<file path="src/rtl/fetch_pkg.sv">
// Shared definitions for the instruction fetch unit: FSM encoding,
// reset defaults and the width of the response timeout counter.
package fetch_pkg;

    typedef enum logic [2:0] {
        ST_IDLE  = 3'd0,
        ST_REQ   = 3'd1,
        ST_WAIT  = 3'd2,
        ST_HOLD  = 3'd3,
        ST_FAULT = 3'd4
    } fetch_state_t;

    localparam logic [31:0] RESET_PC_DEFAULT = 32'h8000_0000;
    localparam int          TIMEOUT_DEFAULT  = 255;
    localparam int          CNT_W            = 8;

endpackage

</file>
<file path="src/rtl/inst_fetch.sv">
// Instruction fetch unit: issues one memory read per instruction at the
// current pc, waits (bounded) for the response, and hands the word to the
// decoder. Redirects from the execute unit override the sequential pc;
// a response already in flight when a redirect arrives is discarded.
//
// Handshakes: mem_req/mem_gnt transfer the request on a cycle where both are
// high; mem_rvalid is a one-cycle response strobe honoured only in WAIT;
// inst_valid/inst_ready transfer the instruction on a cycle where both are
// high, and inst/inst_pc do not change while inst_valid waits for inst_ready.
import fetch_pkg::*;

module inst_fetch #(
    parameter logic [31:0] RESET_PC = RESET_PC_DEFAULT,
    parameter int          TIMEOUT  = TIMEOUT_DEFAULT
) (
    input  logic         clk,
    input  logic         rst,
    input  logic         run,
    input  logic         redirect_valid,
    input  logic [31:0]  redirect_pc,
    output logic         mem_req,
    output logic [31:0]  mem_addr,
    input  logic         mem_gnt,
    input  logic         mem_rvalid,
    input  logic [31:0]  mem_rdata,
    output logic         inst_valid,
    input  logic         inst_ready,
    output logic [31:0]  inst,
    output logic [31:0]  inst_pc,
    output logic         fault,
    output logic         busy,
    output fetch_state_t state_dbg
);

    localparam logic [CNT_W-1:0] TIMEOUT_C = CNT_W'(TIMEOUT);

    fetch_state_t     state, state_n;
    logic [31:0]      pc, pc_n;
    logic [31:0]      inst_n, inst_pc_n;
    logic             drop, drop_n;
    logic [CNT_W-1:0] cnt, cnt_n;

    // State and datapath registers, cleared by synchronous reset.
    always_ff @(posedge clk) begin
        if (rst) begin
            state   <= ST_IDLE;
            pc      <= RESET_PC;
            inst    <= '0;
            inst_pc <= '0;
            drop    <= 1'b0;
            cnt     <= '0;
        end else begin
            state   <= state_n;
            pc      <= pc_n;
            inst    <= inst_n;
            inst_pc <= inst_pc_n;
            drop    <= drop_n;
            cnt     <= cnt_n;
        end
    end

    // Next-state, pc selection, response capture and timeout counting.
    always_comb begin
        state_n   = state;
        pc_n      = pc;
        inst_n    = inst;
        inst_pc_n = inst_pc;
        drop_n    = drop;
        cnt_n     = cnt;
        case (state)
            ST_IDLE: begin
                if (redirect_valid) pc_n = redirect_pc;
                if (run) state_n = ST_REQ;
            end
            ST_REQ: begin
                if (redirect_valid) pc_n = redirect_pc;
                if (pc[1:0] != 2'b00) begin
                    // Misaligned pc is never presented to memory.
                    state_n = ST_FAULT;
                end else if (mem_gnt) begin
                    state_n = ST_WAIT;
                    cnt_n   = '0;
                    // The granted request targets the old pc; drop its data.
                    drop_n  = redirect_valid;
                end
            end
            ST_WAIT: begin
                if (redirect_valid) begin
                    pc_n   = redirect_pc;
                    drop_n = 1'b1;
                end
                if (mem_rvalid) begin
                    if (drop || redirect_valid) begin
                        state_n = ST_REQ;
                        drop_n  = 1'b0;
                    end else begin
                        inst_n    = mem_rdata;
                        inst_pc_n = pc;
                        state_n   = ST_HOLD;
                    end
                end else if (cnt == TIMEOUT_C) begin
                    state_n = ST_FAULT;
                end else begin
                    cnt_n = cnt + 1'b1;
                end
            end
            ST_HOLD: begin
                // Redirect wins over the sequential increment.
                if (redirect_valid) begin
                    pc_n    = redirect_pc;
                    state_n = run ? ST_REQ : ST_IDLE;
                end else if (inst_ready) begin
                    pc_n    = pc + 32'd4;
                    state_n = run ? ST_REQ : ST_IDLE;
                end
            end
            ST_FAULT: begin
                state_n = ST_FAULT;
            end
            default: begin
                state_n = ST_IDLE;
            end
        endcase
    end

    // Moore outputs, forced quiet while reset is asserted.
    always_comb begin
        mem_req    = 1'b0;
        inst_valid = 1'b0;
        busy       = 1'b0;
        fault      = 1'b0;
        if (!rst) begin
            mem_req    = (state == ST_REQ) && (pc[1:0] == 2'b00);
            inst_valid = (state == ST_HOLD);
            busy       = (state == ST_REQ) || (state == ST_WAIT);
            fault      = (state == ST_FAULT);
        end
    end

    assign mem_addr  = pc;
    assign state_dbg = state;

endmodule

</file>
<file path="config.mk">
export PLATFORM = asap7
export DESIGN_NAME = inst_fetch
export DESIGN_NICKNAME = d
export VERILOG_FILES = /design/src/rtl/fetch_pkg.sv /design/src/rtl/inst_fetch.sv
export SDC_FILE = /design/constraint.sdc
export NUM_CORES = 1
export LEC_CHECK = 0
export BUFFER_PORTS_ARGS = -buffer_cell BUFx4_ASAP7_75t_R
export CAP_MARGIN = 0
export CORE_ASPECT_RATIO = 0.6
export CORE_UTILIZATION = 54
export CORNER = TC
export CTS_CLUSTER_DIAMETER = 40
export CTS_CLUSTER_SIZE = 14
export DETAILED_ROUTE_END_ITERATION = 6
export PLACE_DENSITY_LB_ADDON = 0.05
export RECOVER_POWER = 25
export SLEW_MARGIN = 40
export SYNTH_ARGS = -nofsm -noshare
export SYNTH_HDL_FRONTEND = slang
export SYNTH_SLANG_ARGS = --single-unit
export TNS_END_PERCENT = 20
</file>
<file path="constraint.sdc">
# times in ps, capacitances in fF
create_clock -name clk -period 340 [get_ports clk]
set_input_delay 68 -clock clk [delete_from_list [all_inputs] [get_ports clk]]
set_output_delay 68 -clock clk [all_outputs]
set_load 3 [all_outputs]
</file>
==> results of run 1 <==
==> final cells by class <==
cell class              count  area, um2
multi-input cells         388      39.72
well taps                  68      1.983
inverters                 118      5.205
flip-flops and latches    108      31.51
repair buffers            212      21.33
fillers                   797      41.48
clock buffers              11      1.560
clock inverters             5      1.473
==> metal layers <==
layer	GRT usage, %	vias up
M7	0	-
M6	0	0
M5	3.452	0
M4	3.970	109
M3	19.12	507
M2	30.25	3529
M1	-	2598
==> cell usage in the layout, fill, tap and decap left out, types with 3 or more instances in the layout <==
cell type and n:
BUFx4 182, AND5x1 4, AOI22x1 4, OR4x1 27
AOI221x1 3, OA21x2 17, AND2x2 12, DFFHQNx1 107
INVx1 115, AO21x1 38, AND4x1 4, AND3x1 11
OAI21x1 9, NAND2x1 56, OA211x2 79, OR3x1 25
OR2x2 39, AOI21x1 16, INVx2 3, BUFx3 32
NOR3x1 3, OR5x1 4, AO32x1 7, NOR2x1 17
BUFx6f 5, AO221x1 4, NAND3x1 3
==> synthesized netlist by cell type, drive strengths merged, types with 3 or more instances <==
library cell    n
AOI22           4
AOI221          3
OR2            39
OR4            27
BUF            51
OAI21           9
AO32            7
NAND3           3
AO221           4
NOR3            3
AND2           12
AOI21          16
AND4            4
OA21           17
NOR2           17
OR3            26
OR5             4
AO21           38
OA211          79
INV           118
DFFHQN        108
NAND2          56
AND3           11
AND5            4
==> how the worst max path moves through the flow <==
stage | from | to | slack, ps | cells after the start
finish | state_dbg[0] | busy | 11 | 4
detailed placement | mem_addr[3] | mem_addr[25] | 32 | 6
CTS | state_dbg[1] | mem_req | 3 | 5
floorplan | mem_addr[16] | mem_addr[27] | 42 | 7
global route | state_dbg[1] | mem_req | 3 | 5
global placement | mem_addr[7] | mem_addr[29] | 38 | 6
==> kinds of logic (layout without fill, tap and decap cells) <==
family	count (synthesis)	after routing
compound gates	181	181
xor+xnor	1	1
buf+inv	169	346
flops	108	108
simple gates	206	206
==> flip-flops by register name, summed over array words and instances, names as in the netlist <==
register and count:
inst 32, inst_pc 32, mem_addr 32, cnt 8
state_dbg 3, drop 1
==> what timing repair did <==
action / 4_1_cts / 5_1_grt
pin swaps: 0 / 1
setup buffers: 2 / 3
gates resized for setup: 1 / 3
hold buffers: 0 / 0
endpoints found under the setup margin: 2 / 2
==> power breakdown <==
group | switching, mW | internal (mW) | total, mW
combinational | 0.250 | 0.239 | 0.489
clock | 0.146 | 0.103 | 0.249
sequential | 0.0334 | 0.457 | 0.490
==> out/results.md, run 1 <==
| Parameter | Reported | Unit |
|---|---|---|
| Total number of clock tree sinks | 108 | - |
| Area fraction in compound gates after synthesis | 25.41 | % |
| Power Dens Cells | 11950 | nW/um2 |
| Hold slack final | 29.46 | ps |
| Y dimension of the die | 11.44 | um |
| Cell row count | 34 | - |
| Delay-heaviest family, CP | flip-flops | - |
| Required time of the critical path | 272 | ps |
| Post-Syn Area per Cell | 0.1207 | um2 |
| # Max-Cap Violations | 0 | - |
| Net count after synthesis | 736 | - |
| Delay of the slowest critical-path stage | 76 | ps |
| First-iteration detailed-routing DRC count | 134 | - |
| Setup slack of the worst register-to-register path | 22 | ps |
| I/O pin cnt | 174 | - |
| First-pass GRT wire length | 3070 | um |
| Critical path capture point type | output port | - |
| Worst Slack Setup Final | 10.74 | ps |
| Initial Utilization | 55.65 | % |
| Maximum fanout along the worst path | 7 | - |
| Critical Setup Path Class | reg2out | - |
| Overall via count from detail_route | 6743 | - |
| Peak supply drop | 0.004194 | V |
| Fraction of final layout cells with drive strength greater than 1 | 45.25 | % |
| Global route total overflow | 0 | - |
| Overall fraction of global-route tracks in use | 11.51 | % |
| Gate count of the mapped netlist | 665 | - |
| Final hold violation count | 0 | - |
| Drt drc | 0 | - |
| Worst reg2reg endpoint | mem_addr[4] | - |
| Largest area contributor in the netlist | DFFHQNx1 | - |
| Fin Setup TNS | 0 | ps |
| Worst Hold Launch | rst | - |
| Worst relative slew slack | 57.41 | % |
| Total core area | 144.3 | um2 |
| Bufs and invs on worst path | 2 | - |
| Weighted congestion at the end of routability-driven global placement | 0.5630 | - |
| Area fraction in and, or, nand and nor cells after synthesis | 23.86 | % |
| WL M2 | 832 | um |
| Nets@finish | 908 | - |
| Number of buffer cells added on primary ports | 173 | - |
| Clock root buffer master | BUFx4 | - |
| Dominant synthesized flop cell | DFFHQNx1 | - |
| Endpoint of the worst hold path | mem_addr[13] | - |
| Largest family of logic cells by synthesized area | compound AO/OA/AOI/OAI gates | - |
| Highest routed layer | M5 | - |
| Total Wirelength | 1983 | um |
| Top post-synthesis cells by area | DFFHQNx1 39%, OA211x2 11%, INVx1 6.4% | - |
| Utilization after layout | 71.25 | % |
| R2r startpoint | state_dbg[0] | - |
| Kind of launch point of the worst setup path | flip-flop | - |
| Full die area | 203.0 | um2 |
| Warning count from the yosys run | 1 | - |
| Share of the synthesized netlist area taken by xor and xnor gates | 0.1998 | % |
| Number of buffers created by CTS | 9 | - |
| Sum of M3 wire segment lengths after detailed routing | 818 | um |
| Drt pass-1 iters | 4 | - |
| Shortest clock period the worst path allows after layout | 329.3 | ps |
| Worst min path class | in2reg | - |
| Adder and majority cell fraction of the synthesized area | 0 | % |
| X dimension of the die | 17.74 | um |
| Finished layout cell area | 102.8 | um2 |
| Final HPWL from detailed placement | 1497 | um |
| Number of global-route vias before repair | 6069 | - |
| Synthesis-to-layout area growth | 28.02 | % |
| Worst-Skew Late Latency | 69 | ps |
| Static leakage power | 106.6 | nW |
| Worst slack, placed | 32.22 | ps |
| TritonCTS clock tree | done | - |
| Post-place instance area | 99.19 | um2 |
| Slew at the pin with the worst max-slew slack | 136.3 | ps |
| Series of cell instances along the critical path | INVx1, AND2x2, OA211x2, BUFx4 | - |
| Maximum number of pins on one net before global-route repair | 82 | - |
| Max H-tree Level | 3 | - |
| Number of cells on the worst reg-to-reg path | 7 | - |
| CP max-delay cell | DFFHQNx2 | - |
| Antenna cells | 0 | - |
| Outcome | finished clean | - |
| Total chip power | 1.228 | mW |
| CTS max path bufs | 2 | - |
| Avg WL per Cell | 2.179 | um |
| Final number of max-transition violations | 0 | - |
| Final number of setup-violating endpoints | 0 | - |
| Syn Std Cell Area | 80.28 | um2 |
| Placed Cells incl. Taps | 889 | - |
| Hold Path Depth | 2 | - |
| Share of synthesized flip-flops with an asynchronous set or reset | 0 | % |
| CP arrival | 261 | ps |
| M4 WL post-DR | 239 | um |
| Fin crit share | 96.84 | % |
| Number of flip-flops and latches in the synthesized netlist | 108 | - |
| Clk_skew | 6.389 | ps |
| Fmax | 3037 | MHz |
| Proportion of synthesized chip area in sequential cells | 39.23 | % |
| Non-filler cells, final | 910 | - |
| Clock-pin slew reported for the worst setup and hold paths after clock tree synthesis | 35 | ps |
| Post-route ant nets | 0 | - |
| RSZ-0062 raised after global routing | no | - |
| Vias/cell | 7.410 | - |
| Share of the synthesized area in the top cell type | 39.23 | % |
| Number of distinct standard cells referenced by the synthesized netlist | 31 | - |
No activity file was read; power rests on OpenSTA's default activity.
==> run 2: changes to the inputs <==
Settings changed: CORE_ASPECT_RATIO 0.6 to 1.75, CORE_UTILIZATION 54 to 35.
==> run 2 against run 1 <==
Compared with the run above:
- combinational power is 1% higher
- first-iteration DRC count is 41% lower
- count of clock-buffer cells in the layout is 4 higher
- clock power is 10% higher
- sequential power hardly changed
- via count is 3.3% lower
- sequential share of layout area is 0.89 points lower
- non-clock buffer count is 5 higher
- critical path type unchanged
- largest cell class unchanged
==> out/results.md, run 2 (same netlist as run 1, synthesis figures left out) <==
| Parameter | Reported | Unit | vs previous |
|---|---|---|---|
| Outcome | finished clean | - |  |
| Nets@finish | 913 | - | +0.55% |
| Non-filler cells, final | 993 | - | +9.1% |
| Overall fraction of global-route tracks in use | 8.774 | % | -2.7 points |
| Finished layout cell area | 105.8 | um2 | +3.0% |
| RSZ-0062 raised after global routing | no | - |  |
| Placed Cells incl. Taps | 970 | - | +9.1% |
| I/O pin cnt | 174 | - | unchanged |
| Clock root buffer master | BUFx4 | - |  |
| Final HPWL from detailed placement | 1630 | um | +8.8% |
| Leading cell type in the layout, fill and taps excluded | BUFx4 | - |  |
| Critical Setup Path Class | reg2out | - |  |
| Clock-pin slew reported for the worst setup and hold paths after clock tree synthesis | 31 | ps | -4 ps |
| Fin crit share | 96.50 | % | -0.35 points |
| Total core area | 224.6 | um2 | +56% |
| Worst-Skew Late Latency | 69 | ps | about the same |
| Power Dens Cells | 11910 | nW/um2 | -0.35% |
| Synthesis-to-layout area growth | 31.84 | % |  |
| Post-place instance area | 102.4 | um2 | +3.2% |
| Final hold violation count | 0 | - | unchanged |
| Total number of clock tree sinks | 108 | - | unchanged |
| Total Wirelength | 2121 | um | +7.0% |
| CTS max path bufs | 2 | - | unchanged |
| Final number of setup-violating endpoints | 0 | - | unchanged |
| Bufs and invs on worst path | 2 | - | unchanged |
| Full die area | 296.3 | um2 | +46% |
| Clk_skew | 5.936 | ps | -0.4523 ps |
| Worst relative slew slack | 58.50 | % | +1.1 points |
| First-iteration detailed-routing DRC count | 79 | - | -41% |
| Drt pass-1 iters | 4 | - | unchanged |
| Utilization after layout | 47.13 | % | -24 points |
| Kind of launch point of the worst setup path | flip-flop | - |  |
| Maximum number of pins on one net before global-route repair | 66 | - | -20% |
| Fill cell instance count of the final layout | 1220 | - | +53% |
| Delay-heaviest family, CP | flip-flops | - |  |
| Post-route ant nets | 0 | - | unchanged |
| Critical path capture point type | output port | - |  |
| Antenna cells | 0 | - | unchanged |
| Number of global-route vias before repair | 6216 | - | +2.4% |
| CP max-delay cell | DFFHQNx2 | - |  |
| Maximum fanout along the worst path | 8 | - | +1 |
| Total chip power | 1.260 | mW | +2.6% |
| TritonCTS clock tree | done | - |  |
| Series of cell instances along the critical path | BUFx3, OR4x1, NOR2x1, BUFx4 | - |  |
| Peak supply drop | 0.002582 | V | -38% |
| Static leakage power | 109.6 | nW | +2.9% |
| CTS Hold Bufs | 0 | - | unchanged |
| Fmax | 3048 | MHz | +0.36% |
| Avg WL per Cell | 2.136 | um | -2.0% |
| Fraction of final layout cells with drive strength greater than 1 | 45.57 | % | +0.32 points |
| Most frequent cells in the layout | 182 x BUFx4, 115 x INVx1, 107 x DFFHQNx1 | - |  |
| Vias/cell | 6.565 | - | -11% |
| Required time of the critical path | 272 | ps | about the same |
| First-pass GRT wire length | 3280 | um | +6.8% |
| # Max-Cap Violations | 0 | - | unchanged |
| Number of buffers created by CTS | 9 | - | unchanged |
| Initial Utilization | 35.75 | % | -20 points |
| Cell row count | 73 | - | +110% |
| Overall via count from detail_route | 6519 | - | -3.3% |
| Weighted congestion at the end of routability-driven global placement | 0.5669 | - | +0.69% |
| Slew at the pin with the worst max-slew slack | 132.8 | ps | -3.507 ps |
| Y dimension of the die | 22.03 | um | +93% |
| CP arrival | 260 | ps | about the same |
| Max H-tree Level | 3 | - | unchanged |
| Fin Setup TNS | 0 | ps | unchanged |
| Final number of max-transition violations | 0 | - | unchanged |
| Drt drc | 0 | - | unchanged |
| X dimension of the die | 13.45 | um | -24% |
| Global route total overflow | 0 | - | unchanged |
| Worst min path class | in2reg | - |  |
| Number of buffer cells added on primary ports | 173 | - | unchanged |
| Shortest clock period the worst path allows after layout | 328.1 | ps | -1.180 ps |
| Delay of the slowest critical-path stage | 82 | ps | +6 ps |
run 2: per-layer routing:
metal | share of wire (%) | routed length [um] | track usage [%] | vias to the layer above
M7 | 0 | 0 | 0 | -
M6 | 0 | 0 | 0 | 0
M5 | 4.1 | 88 | 3.038 | 0
M4 | 8.5 | 181 | 2.977 | 90
M3 | 51 | 1076 | 18.73 | 374
M2 | 37 | 775 | 17.84 | 3447
M1 | - | - | - | 2608
run 2: path summary, 6_finish.rpt:
check	from	to	slack [ps]	depth (start not counted)
hold / removal	rst	mem_addr[1]	24	2
setup / recovery	state_dbg[0]	mem_req	12	4
hold reg to reg	drop	drop	57	1
setup reg to reg	state_dbg[2]	inst[30]	21	7
run 2: area by class of cell:
type	instances	area, um2	area share, %
well taps	146	4.257	4.023
flip-flops and latches	108	31.51	29.77
clock inverters	1	0.3208	0.3031
repair buffers	217	22.39	21.16
multi-input cells	388	39.72	37.53
clock buffers	15	2.435	2.301
inverters	118	5.205	4.918
run 2: timing repair:
item	4_1_cts	5_1_grt
resized for setup	2	2
setup endpoints to repair	2	2
pin swaps	0	1
setup buffers	0	7
run 2: where the power goes:
group          internal, mW  switching, mW  leakage (nW)  total [mW]
registers             0.457         0.0331          24.0       0.490
clock network         0.144          0.130          3.54       0.274
logic                 0.247          0.249          82.1       0.496
total                 0.848          0.412           110        1.26
run 2: stage by stage:
step	setup WS, ps	hold slack (ps)
6_report	11.92	24.31
5_1_grt	0.9626	19.91
4_1_cts	0.3651	21.04
3_5_place_dp	30.24	58.33
3_3_place_gp	33.26	57.87
2_1_floorplan	41.84	55.55
==> run 3: changes to the inputs <==
Clock period 340 ps to 280 ps, I/O delays scaled along.
==> run 3 against run 2 <==
Compared with the run above:
- power increased by 26%
- core utilization increased by 2.1 points
- combinational power increased by 37%
- sequential power increased by 20%
- the flow now finishes with violations (setup timing)
- count of clock-buffer cells in the layout increased by 1
- die area unchanged
- highest routed layer unchanged
- largest cell class unchanged
- worst setup slack got worse by 40 ps
- routed wire length increased by 6.3%
==> out/results.md, run 3 (same netlist as run 1, synthesis figures left out) <==
| Parameter | Reported | Unit | vs previous |
|---|---|---|---|
| Outcome | finished, violations left | - |  |
| Violated checks | setup timing | - |  |
| Overall fraction of global-route tracks in use | 9.176 | % | +0.40 points |
| RSZ-0062 raised after global routing | yes | - |  |
| Worst relative slew slack | 58.32 | % | -0.18 points |
| Clock-pin slew reported for the worst setup and hold paths after clock tree synthesis | 31 | ps | about the same |
| Endpoint of the worst hold path | cnt[0] | - |  |
| Most frequent cells in the layout | 179 x BUFx4, 114 x INVx1, 106 x DFFHQNx1 | - |  |
| Final number of max-transition violations | 0 | - | unchanged |
| CP arrival | 252 | ps | -8 ps |
| Max H-tree Level | 3 | - | unchanged |
| # Max-Cap Violations | 0 | - | unchanged |
| Crit path top cell by count | BUFx6f | - |  |
| Initial Utilization | 35.75 | % | unchanged |
| First-iteration detailed-routing DRC count | 73 | - | -7.6% |
| Worst-Skew Late Latency | 70 | ps | about the same |
| Total Wirelength | 2254 | um | +6.3% |
| Total chip power | 1.591 | mW | +26% |
| Utilization after layout | 49.27 | % | +2.1 points |
| Synthesis-to-layout area growth | 37.83 | % |  |
| Full die area | 296.3 | um2 | unchanged |
| Maximum fanout along the worst path | 5 | - | -3 |
| Total core area | 224.6 | um2 | unchanged |
| Worst Hold Launch | rst | - |  |
| Worst min path class | in2reg | - |  |
| Leading cell type in the layout, fill and taps excluded | BUFx4 | - |  |
| Static leakage power | 120.6 | nW | +10% |
| Bufs and invs on worst path | 3 | - | +1 |
| Final HPWL from detailed placement | 1737 | um | +6.6% |
| First-pass GRT wire length | 3407 | um | +3.9% |
| Total number of clock tree sinks | 108 | - | unchanged |
| Shortest clock period the worst path allows after layout | 308.0 | ps |  |
| Setup slack of the worst register-to-register path | -10 | ps | -32 ps |
| Critical path capture point type | output port | - |  |
| Hold slack final | 9.289 | ps | -15.03 ps |
| CP max-delay cell | DFFHQNx2 | - |  |
| Global route total overflow | 0 | - | unchanged |
| Worst slack, placed | -0.06178 | ps | -30.30 ps |
| TritonCTS clock tree | done | - |  |
| Overall via count from detail_route | 6829 | - | +4.8% |
| Y dimension of the die | 22.03 | um | unchanged |
| Worst Slack Setup Final | -27.99 | ps | -39.90 ps |
| Post-route ant nets | 0 | - | unchanged |
| Number of cells on the worst reg-to-reg path | 9 | - | +2 |
| Fin crit share | 110.0 | % |  |
| Peak supply drop | 0.004039 | V | +56% |
| Worst reg2reg endpoint | inst[30] | - |  |
| Weighted congestion at the end of routability-driven global placement | 0.5876 | - | +3.7% |
| Avg WL per Cell | 2.174 | um | +1.8% |
| Fmax | 3247 | MHz |  |
| Final number of setup-violating endpoints | 45 | - | +45 |
| I/O pin cnt | 174 | - | unchanged |
| Drt pass-1 iters | 4 | - | unchanged |
| CTS max path bufs | 2 | - | unchanged |
| Antenna cells | 0 | - | unchanged |
| CTS Hold Bufs | 0 | - | unchanged |
| Required time of the critical path | 224 | ps | -48 ps |
| Number of global-route vias before repair | 6510 | - | +4.7% |
| Clk_skew | 5.147 | ps | -0.7896 ps |
| Vias/cell | 6.585 | - | +0.31% |
| Number of buffer cells added on primary ports | 173 | - | unchanged |
| Drt drc | 0 | - | unchanged |
| Fill cell instance count of the final layout | 1198 | - | -1.8% |
| Non-filler cells, final | 1037 | - | +4.4% |
| Hold Path Depth | 2 | - | unchanged |
| Clock root buffer master | BUFx4 | - |  |
| Final hold violation count | 0 | - | unchanged |
| Delay of the slowest critical-path stage | 70 | ps | -12 ps |
| Kind of launch point of the worst setup path | flip-flop | - |  |
| R2r startpoint | state_dbg[2] | - |  |
| Cell row count | 73 | - | unchanged |
| Power Dens Cells | 14380 | nW/um2 | +21% |
| Delay-heaviest family, CP | flip-flops | - |  |
| Number of buffers created by CTS | 9 | - | unchanged |
| Nets@finish | 957 | - | +4.8% |
| Slew at the pin with the worst max-slew slack | 133.4 | ps | +0.5687 ps |
| X dimension of the die | 13.45 | um | unchanged |
| Placed Cells incl. Taps | 1005 | - | +3.6% |
| Maximum number of pins on one net before global-route repair | 74 | - | +12% |
| Series of cell instances along the critical path | INVx2, BUFx6f, OR4x1, NOR2x1, BUFx6f | - |  |
| Fraction of final layout cells with drive strength greater than 1 | 48.93 | % | +3.4 points |
| Critical Setup Path Class | reg2out | - |  |
-- run 3: repair_timing --
| item | in CTS | in global routing |
|---|---|---|
| gates resized for setup | 19 | 14 |
| setup buffers | 7 | 8 |
| cloned | 0 | 1 |
| pin swaps | 1 | 14 |
| endpoints found under the setup margin | 12 | 82 |
-- run 3: layer usage --
metal	routed length [um]	GRT usage, %	share of wire [%]
M7	0	0	0
M6	0	0	0
M4	164	2.923	7.3
M5	97	3.024	4.3
M2	812	18.01	36
M3	1180	20.37	52
-- run 3: worst max path at each step --
stage | startpoint | end | slack [ps] | depth (start not counted)
final | state_dbg[1] | mem_req | -28 | 5
after global routing | state_dbg[1] | mem_req | -37 | 5
after CTS | state_dbg[0] | mem_req | -28 | 5
after detailed placement | state_dbg[2] | inst[18] | -0.06 | 6
after global placement | mem_addr[2] | mem_addr[19] | 0.3 | 6
after floorplan | mem_addr[21] | mem_addr[31] | -14 | 6
-- run 3: per-stage QoR --
| step | instance area (um2) | TNS, ps |
|---|---|---|
| 5_1_grt | 110.6 | -744.8 |
| 6_report | 110.6 | -260.1 |
| 3_3_place_gp | 105.5 | 0 |
| 4_1_cts | 109.2 | -115.7 |
| 3_5_place_dp | 105.5 | -0.06178 |
| 2_1_floorplan | 80.31 | -56.62 |
-- run 3: area by class of cell --
cell class / instances / area [um2] / share of cell area, %
inverters: 118 / 5.234 / 4.731
clock buffers: 16 / 2.420 / 2.187
well taps: 146 / 4.257 / 3.848
multi-input cells: 388 / 40.07 / 36.21
flip-flops and latches: 108 / 31.52 / 28.49
repair buffers: 261 / 27.15 / 24.54
-- run 3: report_power, final --
group	switching [mW]	internal (mW)
logic	0.331	0.351
clock network	0.155	0.167
registers	0.0322	0.555
